## src/rtl/obf_seqctrl_pkg.sv

```systemverilog
// Shared widths and FSM encodings for the obfuscation sequencing controller.
package obf_seqctrl_pkg;

   localparam int OBF_PPC_WIDTH = 4;
   localparam int OBF_KEY_WIDTH = 8;

   localparam logic [0:0] OBF_SEQ_IDLE = 1'b0;
   localparam logic [0:0] OBF_SEQ_RUN  = 1'b1;

endpackage

```

## src/rtl/obf_seqctrl_if.sv

```systemverilog
// Bundle of the IF-side, insngen-side and ID-side signals around obf_seqctrl.
interface obf_seqctrl_if
   import obf_seqctrl_pkg::*;
#(
   parameter int PPC_W = OBF_PPC_WIDTH,
   parameter int KEY_W = OBF_KEY_WIDTH
) ();

   logic             if_valid;
   logic [31:0]      if_insn;
   logic             if_ready;
   logic             id_freeze;
   logic             flush;
   logic             obf_en_i;
   logic [KEY_W-1:0] key_i;
   logic             key_load;
   logic [31:0]      ref_insn;
   logic [PPC_W-1:0] ppc_o;
   logic [KEY_W-1:0] obf_key;
   logic             obf_en_o;
   logic [31:0]      obf_insn;
   logic             obf_last;
   logic             obf_skip;
   logic             id_valid;
   logic [31:0]      id_insn;
   logic             seq_err;

   modport slave (
      input  if_valid, if_insn, id_freeze, flush, obf_en_i, key_i, key_load,
      input  obf_insn, obf_last, obf_skip,
      output if_ready, ref_insn, ppc_o, obf_key, obf_en_o, id_valid, id_insn, seq_err
   );

   modport master (
      output if_valid, if_insn, id_freeze, flush, obf_en_i, key_i, key_load,
      output obf_insn, obf_last, obf_skip,
      input  if_ready, ref_insn, ppc_o, obf_key, obf_en_o, id_valid, id_insn, seq_err
   );

endinterface

```

## src/rtl/obf_seqctrl_keyreg.sv

```systemverilog
// Active obfuscation key plus a pending copy that is only committed at sequence boundaries.
module obf_seqctrl_keyreg #(
   parameter int KEY_W = 8
) (
   input  logic             clk,
   input  logic             rst_n,
   input  logic             hold,
   input  logic             idle,
   input  logic             seq_end,
   input  logic             key_load,
   input  logic [KEY_W-1:0] key_i,
   output logic [KEY_W-1:0] key_o
);

   logic [KEY_W-1:0] key_d, key_q;
   logic [KEY_W-1:0] pend_key_d, pend_key_q;
   logic             pend_vld_d, pend_vld_q;

   always_comb begin
      key_d      = key_q;
      pend_key_d = pend_key_q;
      pend_vld_d = pend_vld_q;
      if (!hold) begin
         // a load arriving on the boundary cycle is newer than the pending one
         if (idle || seq_end) begin
            if (key_load) begin
               key_d = key_i;
            end else if (pend_vld_q) begin
               key_d = pend_key_q;
            end
            pend_vld_d = 1'b0;
         end else if (key_load) begin
            pend_key_d = key_i;
            pend_vld_d = 1'b1;
         end
      end
   end

   always_ff @(posedge clk) begin
      if (!rst_n) begin
         key_q      <= '0;
         pend_key_q <= '0;
         pend_vld_q <= 1'b0;
      end else begin
         key_q      <= key_d;
         pend_key_q <= pend_key_d;
         pend_vld_q <= pend_vld_d;
      end
   end

   assign key_o = key_q;

endmodule

```

## src/rtl/obf_seqctrl.sv

```systemverilog
// Steps the pseudo-PC through each substitution sequence and issues one registered
// sub-instruction per cycle to decode.
//   state | meaning
//   IDLE  | no sequence active; ready for a fetched instruction
//   RUN   | issuing sub-instructions of ref_insn, ppc_o advancing
module obf_seqctrl
   import obf_seqctrl_pkg::*;
#(
   parameter int PPC_W = OBF_PPC_WIDTH,
   parameter int KEY_W = OBF_KEY_WIDTH
) (
   input logic           clk,
   input logic           rst_n,
   obf_seqctrl_if.slave  bus
);

   logic [0:0]       state_d, state_q;
   logic [PPC_W-1:0] ppc_d, ppc_q;
   logic [31:0]      ref_d, ref_q;
   logic             en_d, en_q;
   logic             id_valid_d, id_valid_q;
   logic [31:0]      id_insn_d, id_insn_q;
   logic             seq_err_d, seq_err_q;
   logic [PPC_W:0]   ppc_sum;
   logic             is_idle, is_run, if_ready, accept, seq_end;

   assign is_idle  = (state_q == OBF_SEQ_IDLE);
   assign is_run   = (state_q == OBF_SEQ_RUN);
   assign if_ready = ~bus.id_freeze & ~bus.flush & (is_idle | (is_run & bus.obf_last));
   assign accept   = bus.if_valid & if_ready;
   // carry out of the extra bit flags a step past the last ppc slot
   assign ppc_sum  = {1'b0, ppc_q} + (PPC_W+1)'(1) + {{PPC_W{1'b0}}, bus.obf_skip};

   always_comb begin
      state_d    = state_q;
      ppc_d      = ppc_q;
      ref_d      = ref_q;
      en_d       = en_q;
      id_valid_d = id_valid_q;
      id_insn_d  = id_insn_q;
      seq_err_d  = seq_err_q;
      seq_end    = 1'b0;
      if (!bus.id_freeze) begin
         if (bus.flush) begin
            state_d    = OBF_SEQ_IDLE;
            ppc_d      = '0;
            id_valid_d = 1'b0;
            seq_end    = is_run;
         end else if (is_run) begin
            id_valid_d = 1'b1;
            id_insn_d  = bus.obf_insn;
            if (bus.obf_last) begin
               state_d = OBF_SEQ_IDLE;
               ppc_d   = '0;
               seq_end = 1'b1;
            end else if (ppc_sum[PPC_W]) begin
               seq_err_d = 1'b1;
               state_d   = OBF_SEQ_IDLE;
               ppc_d     = '0;
               seq_end   = 1'b1;
            end else begin
               ppc_d = ppc_sum[PPC_W-1:0];
            end
         end else begin
            id_valid_d = 1'b0;
         end
         if (accept) begin
            ref_d   = bus.if_insn;
            ppc_d   = '0;
            en_d    = bus.obf_en_i;
            state_d = OBF_SEQ_RUN;
         end
      end
   end

   always_ff @(posedge clk) begin
      if (!rst_n) begin
         state_q    <= OBF_SEQ_IDLE;
         ppc_q      <= '0;
         ref_q      <= '0;
         en_q       <= 1'b0;
         id_valid_q <= 1'b0;
         id_insn_q  <= '0;
         seq_err_q  <= 1'b0;
      end else begin
         state_q    <= state_d;
         ppc_q      <= ppc_d;
         ref_q      <= ref_d;
         en_q       <= en_d;
         id_valid_q <= id_valid_d;
         id_insn_q  <= id_insn_d;
         seq_err_q  <= seq_err_d;
      end
   end

   obf_seqctrl_keyreg #(.KEY_W(KEY_W)) u_keyreg (
      .clk      (clk),
      .rst_n    (rst_n),
      .hold     (bus.id_freeze),
      .idle     (is_idle),
      .seq_end  (seq_end),
      .key_load (bus.key_load),
      .key_i    (bus.key_i),
      .key_o    (bus.obf_key)
   );

   assign bus.if_ready = if_ready;
   assign bus.ref_insn = ref_q;
   assign bus.ppc_o    = ppc_q;
   assign bus.obf_en_o = en_q;
   assign bus.id_valid = id_valid_q;
   assign bus.id_insn  = id_insn_q;
   assign bus.seq_err  = seq_err_q;

endmodule

```

## src/flat_wrapper.sv

```systemverilog
// flat-port wrapper written by rule: the top's interface ports become plain ports
module obf_seqctrl_flat import obf_seqctrl_pkg::*;
#(
   parameter int PPC_W = OBF_PPC_WIDTH,
   parameter int KEY_W = OBF_KEY_WIDTH
)
  (clk, rst_n, bus_if_valid, bus_if_insn, bus_id_freeze, bus_flush, bus_obf_en_i, bus_key_i, bus_key_load, bus_obf_insn, bus_obf_last, bus_obf_skip, bus_if_ready, bus_ref_insn, bus_ppc_o, bus_obf_key, bus_obf_en_o, bus_id_valid, bus_id_insn, bus_seq_err);
  obf_seqctrl_if #(.PPC_W(PPC_W), .KEY_W(KEY_W)) bus_i ();
  input logic clk;
  input logic rst_n;
  input wire logic [$bits(bus_i.if_valid)-1:0] bus_if_valid;
  input wire logic [$bits(bus_i.if_insn)-1:0] bus_if_insn;
  input wire logic [$bits(bus_i.id_freeze)-1:0] bus_id_freeze;
  input wire logic [$bits(bus_i.flush)-1:0] bus_flush;
  input wire logic [$bits(bus_i.obf_en_i)-1:0] bus_obf_en_i;
  input wire logic [$bits(bus_i.key_i)-1:0] bus_key_i;
  input wire logic [$bits(bus_i.key_load)-1:0] bus_key_load;
  input wire logic [$bits(bus_i.obf_insn)-1:0] bus_obf_insn;
  input wire logic [$bits(bus_i.obf_last)-1:0] bus_obf_last;
  input wire logic [$bits(bus_i.obf_skip)-1:0] bus_obf_skip;
  output wire logic [$bits(bus_i.if_ready)-1:0] bus_if_ready;
  output wire logic [$bits(bus_i.ref_insn)-1:0] bus_ref_insn;
  output wire logic [$bits(bus_i.ppc_o)-1:0] bus_ppc_o;
  output wire logic [$bits(bus_i.obf_key)-1:0] bus_obf_key;
  output wire logic [$bits(bus_i.obf_en_o)-1:0] bus_obf_en_o;
  output wire logic [$bits(bus_i.id_valid)-1:0] bus_id_valid;
  output wire logic [$bits(bus_i.id_insn)-1:0] bus_id_insn;
  output wire logic [$bits(bus_i.seq_err)-1:0] bus_seq_err;
  assign bus_i.if_valid = bus_if_valid;
  assign bus_i.if_insn = bus_if_insn;
  assign bus_i.id_freeze = bus_id_freeze;
  assign bus_i.flush = bus_flush;
  assign bus_i.obf_en_i = bus_obf_en_i;
  assign bus_i.key_i = bus_key_i;
  assign bus_i.key_load = bus_key_load;
  assign bus_i.obf_insn = bus_obf_insn;
  assign bus_i.obf_last = bus_obf_last;
  assign bus_i.obf_skip = bus_obf_skip;
  assign bus_if_ready = bus_i.if_ready;
  assign bus_ref_insn = bus_i.ref_insn;
  assign bus_ppc_o = bus_i.ppc_o;
  assign bus_obf_key = bus_i.obf_key;
  assign bus_obf_en_o = bus_i.obf_en_o;
  assign bus_id_valid = bus_i.id_valid;
  assign bus_id_insn = bus_i.id_insn;
  assign bus_seq_err = bus_i.seq_err;
  obf_seqctrl #(.PPC_W(PPC_W), .KEY_W(KEY_W)) u_core (.clk(clk), .rst_n(rst_n), .bus(bus_i));
endmodule
```

## config.mk

```make
export PLATFORM = asap7
export DESIGN_NAME = obf_seqctrl_flat
export DESIGN_NICKNAME = d
export VERILOG_FILES = /design/src/rtl/obf_seqctrl_pkg.sv /design/src/rtl/obf_seqctrl_if.sv /design/src/rtl/obf_seqctrl_keyreg.sv /design/src/rtl/obf_seqctrl.sv /design/src/flat_wrapper.sv
export SDC_FILE = /design/constraint.sdc
export NUM_CORES = 1
export LEC_CHECK = 0
export ABC_AREA = 1
export ABC_CLOCK_PERIOD_IN_PS = 165
export BUFFER_PORTS_ARGS = -buffer_cell BUFx4_ASAP7_75t_R
export CAP_MARGIN = 20
export CORE_MARGIN = 1
export CORE_UTILIZATION = 46
export CORNER = BC
export DETAILED_ROUTE_END_ITERATION = 8
export MAX_ROUTING_LAYER = M5
export PLACE_DENSITY = 0.78
export SLEW_MARGIN = 40
export SYNTH_ARGS = -nofsm -noshare
export SYNTH_HDL_FRONTEND = slang
export SYNTH_SLANG_ARGS = --single-unit
```

## constraint.sdc

```tcl
# times in ps, capacitances in fF
create_clock -name clk -period 165 [get_ports clk]
set_input_delay 33 -clock clk [delete_from_list [all_inputs] [get_ports clk]]
set_output_delay 33 -clock clk [all_outputs]
set_load 3 [all_outputs]
```

==> metrics.txt, run 1 <==
Cell variety after synth=23; top area cells in the synthesized netlist=DFFHQNx1 (44%), OA21x2 (12%), NAND2x1 (7.0%); clock share of power=0.251; Period minus WS final=173.8 ps; post-CTS clock slew at the launch and capture registers of the worst setup and hold paths=18 ps; worst-case setup margin in the final layout=-8.794 ps; fin crit share=1.053; global placer's final weighted congestion=0.5977; portion of synthesized cell area occupied by the leading cell type=0.4442; result of the run=finished with violations; hold buffer count at CTS=0; final slew viol count=0; failing checks=setup timing; switching power summed over all nets=0.4132 mW; pin count of the biggest net entering global routing=28; leading cell type in the layout, fill and taps excluded=BUFx4; wire per inst=1.726 um; Sw Share=0.2563; pin slew with the least headroom to its limit=87.38 ps; kind of end point of the critical path=primary output; starting DRC count in detailed routing=85; CTS Root Buffer Type=BUFx4; Post-Place Cells=694; via count of the first global-routing pass=4349; Pleak=54.47 nW; type of the tightest min-delay check=in2reg; average footprint of a synthesized cell=0.1295 um2; Core Area=124.3 um2; Global Route Usage Sum=0.1136; synthesized instance count=451; Worst Hold End=u_core.bus.ref_insn[2]; Max Clk Rate=5754 MHz; count of fill cells added during filler insertion=608; Crit Path Category=reg2out; synthesized netlist net count=532; dpl ws=-2.988 ps; post-layout instance area=79.88 um2; Setup Viol. Count Final=9; CP Max Fanout=2; worst hold slack=4.250 ps; cell area reported after detailed placement=77.55 um2; total of warnings raised by yosys=1; required time at the worst-slack endpoint=132 ps; number of nets still failing antenna checks after routing=0; overflow left after global routing=0; startpoint of the most critical hold path=bus_if_insn[2]; starting density of the core=0.4699; highest-count cells in the layout ignoring fill and taps=BUFx4 (166), DFFHQNx1 (89), INVx1 (85); setup repair after global routing missed its margin=yes; worst ir drop on vdd=10.19 mV; maximum count of clock buffers along a single path=2; Total Wirelength=1239 um; post-detailed-route via-to-cell ratio=6.214; Final #Nets=716; part of the power in combinational logic=0.212; startpoint of the most critical register-to-register path=u_core.is_run; total negative slack for setup checks=-26.15 ps; share of post-route cells with drive strength above 1=0.5236; sequential-to-total area share from yosys stat=0.4442; Reg power frac=0.537; Detail Route M4 WL=112 um; post-synthesis cell area=58.42 um2; Clk Latency, worst-skew pair=47 ps; TritonCTS clock tree=built; 1st-pass router iterations=4; horizontal die dimension=13.27 um; Cells on Worst Hold Path=2; number of diodes=0; count of endpoints failing hold in the final timing report=0; number of rows created at floorplan=41; die area=176.1 um2; worst reg2reg setup slack=-6 ps; floorplan die height=13.27 um; cell-internal power=1.199 mW; number of synthesized register bits=89; normalized max-slew margin=0.7269; M3 wire length=531 um; count of non-filler cells in the finished layout=718; most area-hungry cell type in the Yosys netlist=DFFHQNx1; number of buffers inserted during clock tree synthesis=9; clk sink count=89; number of port buffers=160; vias post-DR=4462; CP startpoint kind=flip-flop; M2 wire length=527 um; ratio of total power to cell area=20180 mW/mm2; number of max-cap violations=0; Arr. time, crit path=141 ps; placed wire-length estimate after detailed placement=963.1 um; H-tree level count=3; largest clock skew in the final design=2.399 ps; end of the worst register-to-register path=u_core.u_keyreg.pend_key_q[2]; number of cells on the worst reg-to-reg path=8; area grow syn2layout=36.74%; first-pass GRT wire length=2005 um; remaining design rule violation count=0; number of ports placed on the die boundary=161
==> power by group through the flow <==
stage	Clock, mW	Sequential [mW]	Combinational [mW]
5_1_grt	0.436	0.866	0.355
2_1_floorplan	0	0.895	0.189
3_5_place_dp	0	0.896	0.334
4_1_cts	0.412	0.866	0.340
3_3_place_gp	0	0.896	0.331
6_report	0.405	0.865	0.341
==> worst max-delay path, cell delays in order, from the launching register on <==
cell and delay [ps]:
DFFHQNx1 42, BUFx3 16, NOR2x1 8, NOR2x1 11, BUFx4f 16
==> cells by family after synthesis <==
logic type	share of synthesized area
DFF	0.4442
buffers and inverters	0.1213
xor gates and xnor gates	0.005490
and+or+nand+nor	0.1415
AOI/OAI and AO/OA	0.2875
==> registers in the layout, indices dropped and copies added, names as in the netlist <==
name	count
u_core.u_keyreg.pend_key_q	8
u_core.is_run	1
u_core.u_keyreg.pend_vld_q	1
u_core.u_keyreg.key_o	8
u_core.bus.seq_err	1
u_core.bus.id_valid	1
u_core.bus.id_insn	32
u_core.bus.obf_en_o	1
u_core.bus.ppc_o	4
u_core.bus.ref_insn	32
==> area by class of cell <==
type                       instances  area [um2]  area share
multi-input combinational        241       25.44      0.3185
timing repair buffer             203       20.81      0.2604
clock buffer                      11       1.108     0.01387
clock inverter                     1     0.07290   0.0009126
inverter                          91       4.112     0.05147
sequential                        89       25.95      0.3249
tap                               82       2.391     0.02993
==> how the worst max path moves through the flow <==
stage | cells past startpoint | slack [ps] | endpoint | start
after global routing | 4 | -16 | bus_if_ready | u_core.is_run
after global placement | 8 | -1 | u_core.bus.ref_insn[7] | bus_obf_last
after floorplan | 7 | -0.5 | u_core.bus.ref_insn[10] | u_core.is_run
after detailed placement | 8 | -3 | u_core.bus.ref_insn[7] | bus_obf_last
final | 4 | -9 | bus_if_ready | u_core.is_run
after CTS | 4 | -16 | bus_if_ready | u_core.is_run
==> what timing repair did <==
item / in CTS / in global routing
setup buffers: 7 / 4
resized for setup: 3 / 4
pin swaps: 3 / 16
cloned: 0 / 1
setup endpoints to repair: 12 / 16
endpoints found under the hold margin: 0 / 0
==> synth_stat cells <==
master,n
DFFHQNx1,89
INVx1,86
OA21x2,70
NAND2x1,47
OA211x2,32
AOI21x1,23
AO21x1,17
NOR2x1,16
OAI21x1,15
BUFx2,14
BUFx3,8
NAND3x1,8
BUFx6f,7
NOR2x2,4
INVx2,3
INVx3,2
NAND2x2,2
NOR3x1,2
XOR2x2,2
AND2x2,1
AND3x1,1
AND4x1,1
BUFx12f,1
==> stage by stage <==
stage | total power, mW | utilization
2_1_floorplan | 1.084 | -
3_3_place_gp | 1.227 | 0.6237
3_5_place_dp | 1.230 | 0.6237
4_1_cts | 1.617 | 0.6385
5_1_grt | 1.657 | 0.6425
6_report | 1.612 | 0.6425
==> per-layer routing <==
| metal | global-route usage | up-vias | part of all wire |
|---|---|---|---|
| M7 | - | - | 0 |
| M1 | - | 1801 | - |
| M6 | - | 0 | 0 |
| M3 | 0.1537 | 267 | 0.43 |
| M4 | 0.03283 | 83 | 0.090 |
| M2 | 0.2027 | 2311 | 0.43 |
| M5 | 0.04196 | 0 | 0.054 |
Note: power is estimated with default switching activity, not from simulation.
==> inputs of run 2 (changes only) <==
Settings changed: CORE_MARGIN 1 to unset, RECOVER_POWER set to 50, SETUP_SLACK_MARGIN set to 30.0.
==> metrics.txt, run 2 (synthesis gave the netlist of run 1 again) <==
result of the run=finished with violations; failing checks=setup timing; final slew viol count=0; CP Max Fanout=2; Setup crit end=bus_if_ready; setup repair after global routing missed its margin=yes; number of buffers inserted during clock tree synthesis=9; Total Wirelength=1541 um; worst-case setup margin in the final layout=-8.704 ps; Core Area=124.3 um2; number of diodes=0; sequential standard cell area=25.95 um2; post-layout instance area=92.06 um2; number of ports placed on the die boundary=161; fin crit share=1.053; required time at the worst-slack endpoint=132 ps; number of max-cap violations=0; floorplan die height=13.27 um; count of endpoints failing hold in the final timing report=0; Reg power frac=0.470; Detail Route M4 WL=135 um; overflow left after global routing=0; starting DRC count in detailed routing=105; 1st-pass router iterations=4; Pleak=71.40 nW; normalized max-slew margin=0.7211; launching instance or port of the critical path=u_core.is_run; post-CTS clock slew at the launch and capture registers of the worst setup and hold paths=19 ps; H-tree level count=3; remaining design rule violation count=0; maximum count of clock buffers along a single path=2; clk sink count=89; first-pass GRT wire length=2370 um; number of port buffers=160; highest metal used=M5; number of nets still failing antenna checks after routing=0; Global Route Usage Sum=0.1369; startpoint of the most critical register-to-register path=u_core.is_run; clock share of power=0.305; cell area reported after detailed placement=77.55 um2; Arr. time, crit path=141 ps; CP startpoint kind=flip-flop; TritonCTS clock tree=built; kind of end point of the critical path=primary output; Sw Share=0.2521; post-detailed-route via-to-cell ratio=6.111; part of the power in combinational logic=0.225; highest-count cells in the layout ignoring fill and taps=BUFx4 (97), BUFx3 (94), DFFHQNx1 (89); starting density of the core=0.4699; Period minus WS final=173.7 ps; horizontal die dimension=13.27 um; CTS Root Buffer Type=BUFx4; worst ir drop on vdd=14.43 mV; pin count of the biggest net entering global routing=28; die area=176.1 um2; leading cell type in the layout, fill and taps excluded=BUFx4; largest clock skew in the final design=2.876 ps; cell-internal power=1.373 mW; count of fill cells added during filler insertion=626; area grow syn2layout=57.57%; vias post-DR=5048; number of cells on the worst reg-to-reg path=8; number of rows created at floorplan=41; worst hold slack=3.397 ps; pin slew with the least headroom to its limit=89.23 ps; placed wire-length estimate after detailed placement=979.6 um; worst reg2reg setup slack=-8 ps; final design utilization=0.7404; wire per inst=1.866 um; ratio of total power to cell area=19950 mW/mm2; via count of the first global-routing pass=4867; share of post-route cells with drive strength above 1=0.6008; Cells on Worst Hold Path=2; Max Clk Rate=5757 MHz; total negative slack for setup checks=-251.1 ps; M3 wire length=735 um; M2 wire length=594 um; multi-input gate area in the final layout=25.65 um2; type of the tightest min-delay check=in2reg; switching power summed over all nets=0.4629 mW; global placer's final weighted congestion=0.5984; Final #Nets=820; Setup Viol. Count Final=67; end of the worst register-to-register path=u_core.bus.id_insn[19]; Crit Path Category=reg2out; Clk Latency, worst-skew pair=48 ps
[run 2: cell count changes in the layout (fill, tap and decap cells not counted), sizes merged]
| cell | change |
|---|---|
| BUF | +108 |
| INV | -1 |
| NAND2 | +1 |
[run 2: worst min-delay path by stage]
stage | slack [ps] | to | start
2_1_floorplan | 39 | u_core.bus.ref_insn[28] | bus_if_insn[28]
3_3_place_gp | 43 | u_core.u_keyreg.key_o[4] | u_core.u_keyreg.key_o[4]
3_5_place_dp | 44 | u_core.u_keyreg.pend_vld_q | u_core.u_keyreg.pend_vld_q
4_1_cts | 1 | u_core.bus.ref_insn[3] | bus_if_insn[3]
5_1_grt | -0.09 | u_core.bus.ref_insn[13] | bus_if_insn[13]
6_report | 3 | u_core.bus.obf_en_o | bus_obf_en_i
[run 2: power by group through the flow]
stage               clock (mW)  combinational [mW]  sequential (mW)
floorplan                    0               0.192            0.895
global placement             0               0.333            0.895
detailed placement           0               0.336            0.896
CTS                      0.563               0.393            0.863
global route             0.588               0.428            0.863
finish                   0.560               0.413            0.863
[run 2: final cells by class]
cell class,count,area share
clock buffers,16,0.02138
inverters,91,0.04593
multi-input cells,242,0.2786
flip-flops and latches,89,0.2819
well taps,82,0.02597
repair buffers,306,0.3462
[run 2: critical path, cell delays in order, from the launching register on]
cell and delay [ps]:
DFFHQNx1 41, BUFx3 16, NOR2x1 8, NOR2x1 11, BUFx4f 16
[run 2: metrics by stage]
stage               setup slack, ps  power (mW)  cells
global route                 -14.29       1.880    826
detailed placement           -8.041       1.231    693
global placement             -6.234       1.228    693
floorplan                    0.7715       1.087    451
CTS                          -10.89       1.819    784
finish                       -8.704       1.836    826
[run 2: layer usage]
layer,vias up,track usage
M3,307,0.1986
M2,2647,0.2312
M4,80,0.04048
M5,0,0.04662
M7,-,-
M1,2014,-
M6,0,-
[run 2: repair_timing]
item / CTS / global route
gates cloned: 13 / 0
resized for setup: 138 / 19
pin swaps: 47 / 6
hold endpoints to repair: 0 / 19
setup endpoints to repair: 168 / 169
setup buffers: 62 / 23
hold buffers: 0 / 19
==> inputs of run 3 (changes only) <==
Settings changed: SYNTH_HIERARCHICAL set to 1, SYNTH_MINIMUM_KEEP_SIZE set to 0.
==> metrics.txt, run 3 <==
number of ports placed on the die boundary=161; setup repair after global routing missed its margin=yes; startpoint of the most critical hold path=bus_if_insn[9]; remaining design rule violation count=0; clk sink count=89; number of max-cap violations=0; floorplan die height=13.29 um; Arr. time, crit path=152 ps; Period minus WS final=185.0 ps; result of the run=finished with violations; CP Max Fanout=2; number of rows created at floorplan=41; Clk Latency, worst-skew pair=49 ps; highest-count cells in the layout ignoring fill and taps=OA21x2 (131), BUFx3 (98), BUFx4 (97); share of post-route cells with drive strength above 1=0.6702; Cell variety after synth=23; M2 wire length=574 um; post-detailed-route via-to-cell ratio=6.090; ratio of total power to cell area=19350 mW/mm2; number of port buffers=160; portion of synthesized cell area occupied by the leading cell type=0.4427; number of diodes=0; Total Wirelength=1590 um; vias post-DR=5079; synthesized netlist net count=531; Max Clk Rate=5405 MHz; number of nets still failing antenna checks after routing=0; overflow left after global routing=0; pin slew with the least headroom to its limit=58.08 ps; number of synthesized register bits=89; Detail Route M4 WL=111 um; adder-cell area share of the yosys netlist=0; normalized max-slew margin=0.8185; top area cells in the synthesized netlist=DFFHQNx1 (44%), OA21x2 (23%), INVx1 (6.3%); starting DRC count in detailed routing=69; total of warnings raised by yosys=34; CP startpoint kind=flip-flop; leading cell type in the layout, fill and taps excluded=OA21x2; post-CTS clock slew at the launch and capture registers of the worst setup and hold paths=19 ps; Setup Viol. Count Final=59; global placer's final weighted congestion=0.5661; failing checks=setup timing; sequential-to-total area share from yosys stat=0.4427; required time at the worst-slack endpoint=132 ps; post-synthesis async set-or-reset flop share=0; compound-cell area share of the yosys netlist=0.3335; worst ir drop on vdd=13.50 mV; area grow syn2layout=61.85%; most used standard cells in the synthesized netlist=OA21x2 (131), DFFHQNx1 (89), INVx1 (85); first-pass GRT wire length=2331 um; post-layout instance area=94.89 um2; 1st-pass router iterations=3; Worst Hold End=u_core/bus.ref_insn[9]; cell with the most instances after synthesis=OA21x2; placed wire-length estimate after detailed placement=1048 um; startpoint of the most critical register-to-register path=u_core/is_run; largest clock skew in the final design=3.294 ps; H-tree level count=3; post-synthesis cell area=58.63 um2; kind of end point of the critical path=primary output; worst-case setup margin in the final layout=-20.00 ps; M3 wire length=791 um; fin crit share=1.121; end of the worst register-to-register path=u_core/bus.ppc_o[2]; number of buffers inserted during clock tree synthesis=9; average footprint of a synthesized cell=0.1303 um2; most area-hungry cell type in the Yosys netlist=DFFHQNx1; die area=176.6 um2; starting density of the core=0.4715; count of endpoints failing hold in the final timing report=0; Cells on Worst Hold Path=2; via count of the first global-routing pass=4768; TritonCTS clock tree=built; most common flop cell mapped by yosys=DFFHQNx1; cell area reported after detailed placement=80.55 um2; type of the tightest min-delay check=in2reg; share of synthesized cell area in and, or, nand and nor gates=0.1109; Final #Nets=830; horizontal die dimension=13.29 um; dpl ws=-13.69 ps; Core Area=124.3 um2; wire per inst=1.906 um; CTS Root Buffer Type=BUFx4; area share of xor/xnor cells in the synthesized design=0.005471; pin count of the biggest net entering global routing=26; worst reg2reg setup slack=-17 ps; final slew viol count=0; Global Route Usage Sum=0.1359; total negative slack for setup checks=-623.4 ps; maximum count of clock buffers along a single path=2; Crit Path Category=reg2out; synthesized instance count=450; highest metal used=M5; count of fill cells added during filler insertion=590; Pleak=73.30 nW; main combinational cell family by area after synthesis=compound AO/OA/AOI/OAI gates; number of cells on the worst reg-to-reg path=10
-- run 3: changes by cell type after synthesis, sizes merged, moves of 2 or more --
cell,previous run,this run
INV,91,93
OA21,70,131
BUF,30,24
AO21,17,10
OAI21,15,20
NAND2,49,27
NOR2,20,15
OA211,32,0
-- run 3: cell families after synthesis --
logic type / after synthesis
AOI/OAI and AO/OA: 186
xor gates and xnor gates: 2
buffers and inverters: 117
DFF: 89
and+or+nand+nor: 56
-- run 3: timing repair --
action / CTS / global route
pin swaps: 12 / 58
cloned: 10 / 2
setup endpoints to repair: 169 / 169
hold endpoints to repair: 0 / 12
resized for setup: 139 / 41
setup buffers: 53 / 32
hold buffers: 0 / 12
-- run 3: how the worst max path moves through the flow --
stage                                    endpoint  slack [ps]  cells after the start                 from
finish                               bus_if_ready         -20                      5        u_core/is_run
global route                         bus_if_ready         -27                      5        u_core/is_run
CTS                                  bus_if_ready         -21                      5        u_core/is_run
detailed placement  u_core/u_keyreg/pend_key_q[2]         -14                      8            bus_flush
global placement    u_core/u_keyreg/pend_key_q[2]         -13                      8            bus_flush
floorplan                u_core/u_keyreg/key_o[0]         -44                      8  u_core/bus.ppc_o[0]
-- run 3: cell type report --
| type | instances | area [um2] | share of cell area |
|---|---|---|---|
| timing repair buffer | 311 | 32.34 | 0.3408 |
| multi-input combinational | 245 | 27.85 | 0.2935 |
| sequential | 89 | 25.97 | 0.2737 |
| inverter | 93 | 4.491 | 0.04733 |
| tap | 82 | 2.391 | 0.02520 |
| clock buffer | 13 | 1.779 | 0.01875 |
| clock inverter | 1 | 0.07290 | 0.0007683 |
-- run 3: worst max-delay path: stages, from the launching register on --
cell      delay [ps]
DFFHQNx2          46
BUFx6f            16
NOR2x2             7
BUFx3             12
NOR2x1             7
BUFx4f            15
-- run 3: layer usage --
| layer | GRT usage | vias up |
|---|---|---|
| M7 | - | - |
| M6 | - | 0 |
| M5 | 0.06262 | 0 |
| M4 | 0.02417 | 121 |
| M3 | 0.2034 | 304 |
| M2 | 0.2232 | 2627 |
| M1 | - | 2027 |
-- run 3: report_power, final --
part	switching [mW]	total [mW]	internal (mW)
clock	0.274	0.551	0.277
combinational	0.185	0.429	0.244
sequential	0.00928	0.855	0.846
total	0.469	1.84	1.37
-- run 3: per-stage QoR --
step / std cells / utilization / total power [mW] / hold WS, ps
finish: 834 / 0.7631 / 1.836 / 3.174
global placement: 711 / 0.6479 / 1.237 / 36.27
CTS: 788 / 0.7310 / 1.809 / 1.651
floorplan: 450 / - / 1.084 / 33.54
global route: 834 / 0.7631 / 1.880 / -0.1994
detailed placement: 711 / 0.6479 / 1.240 / 36.74
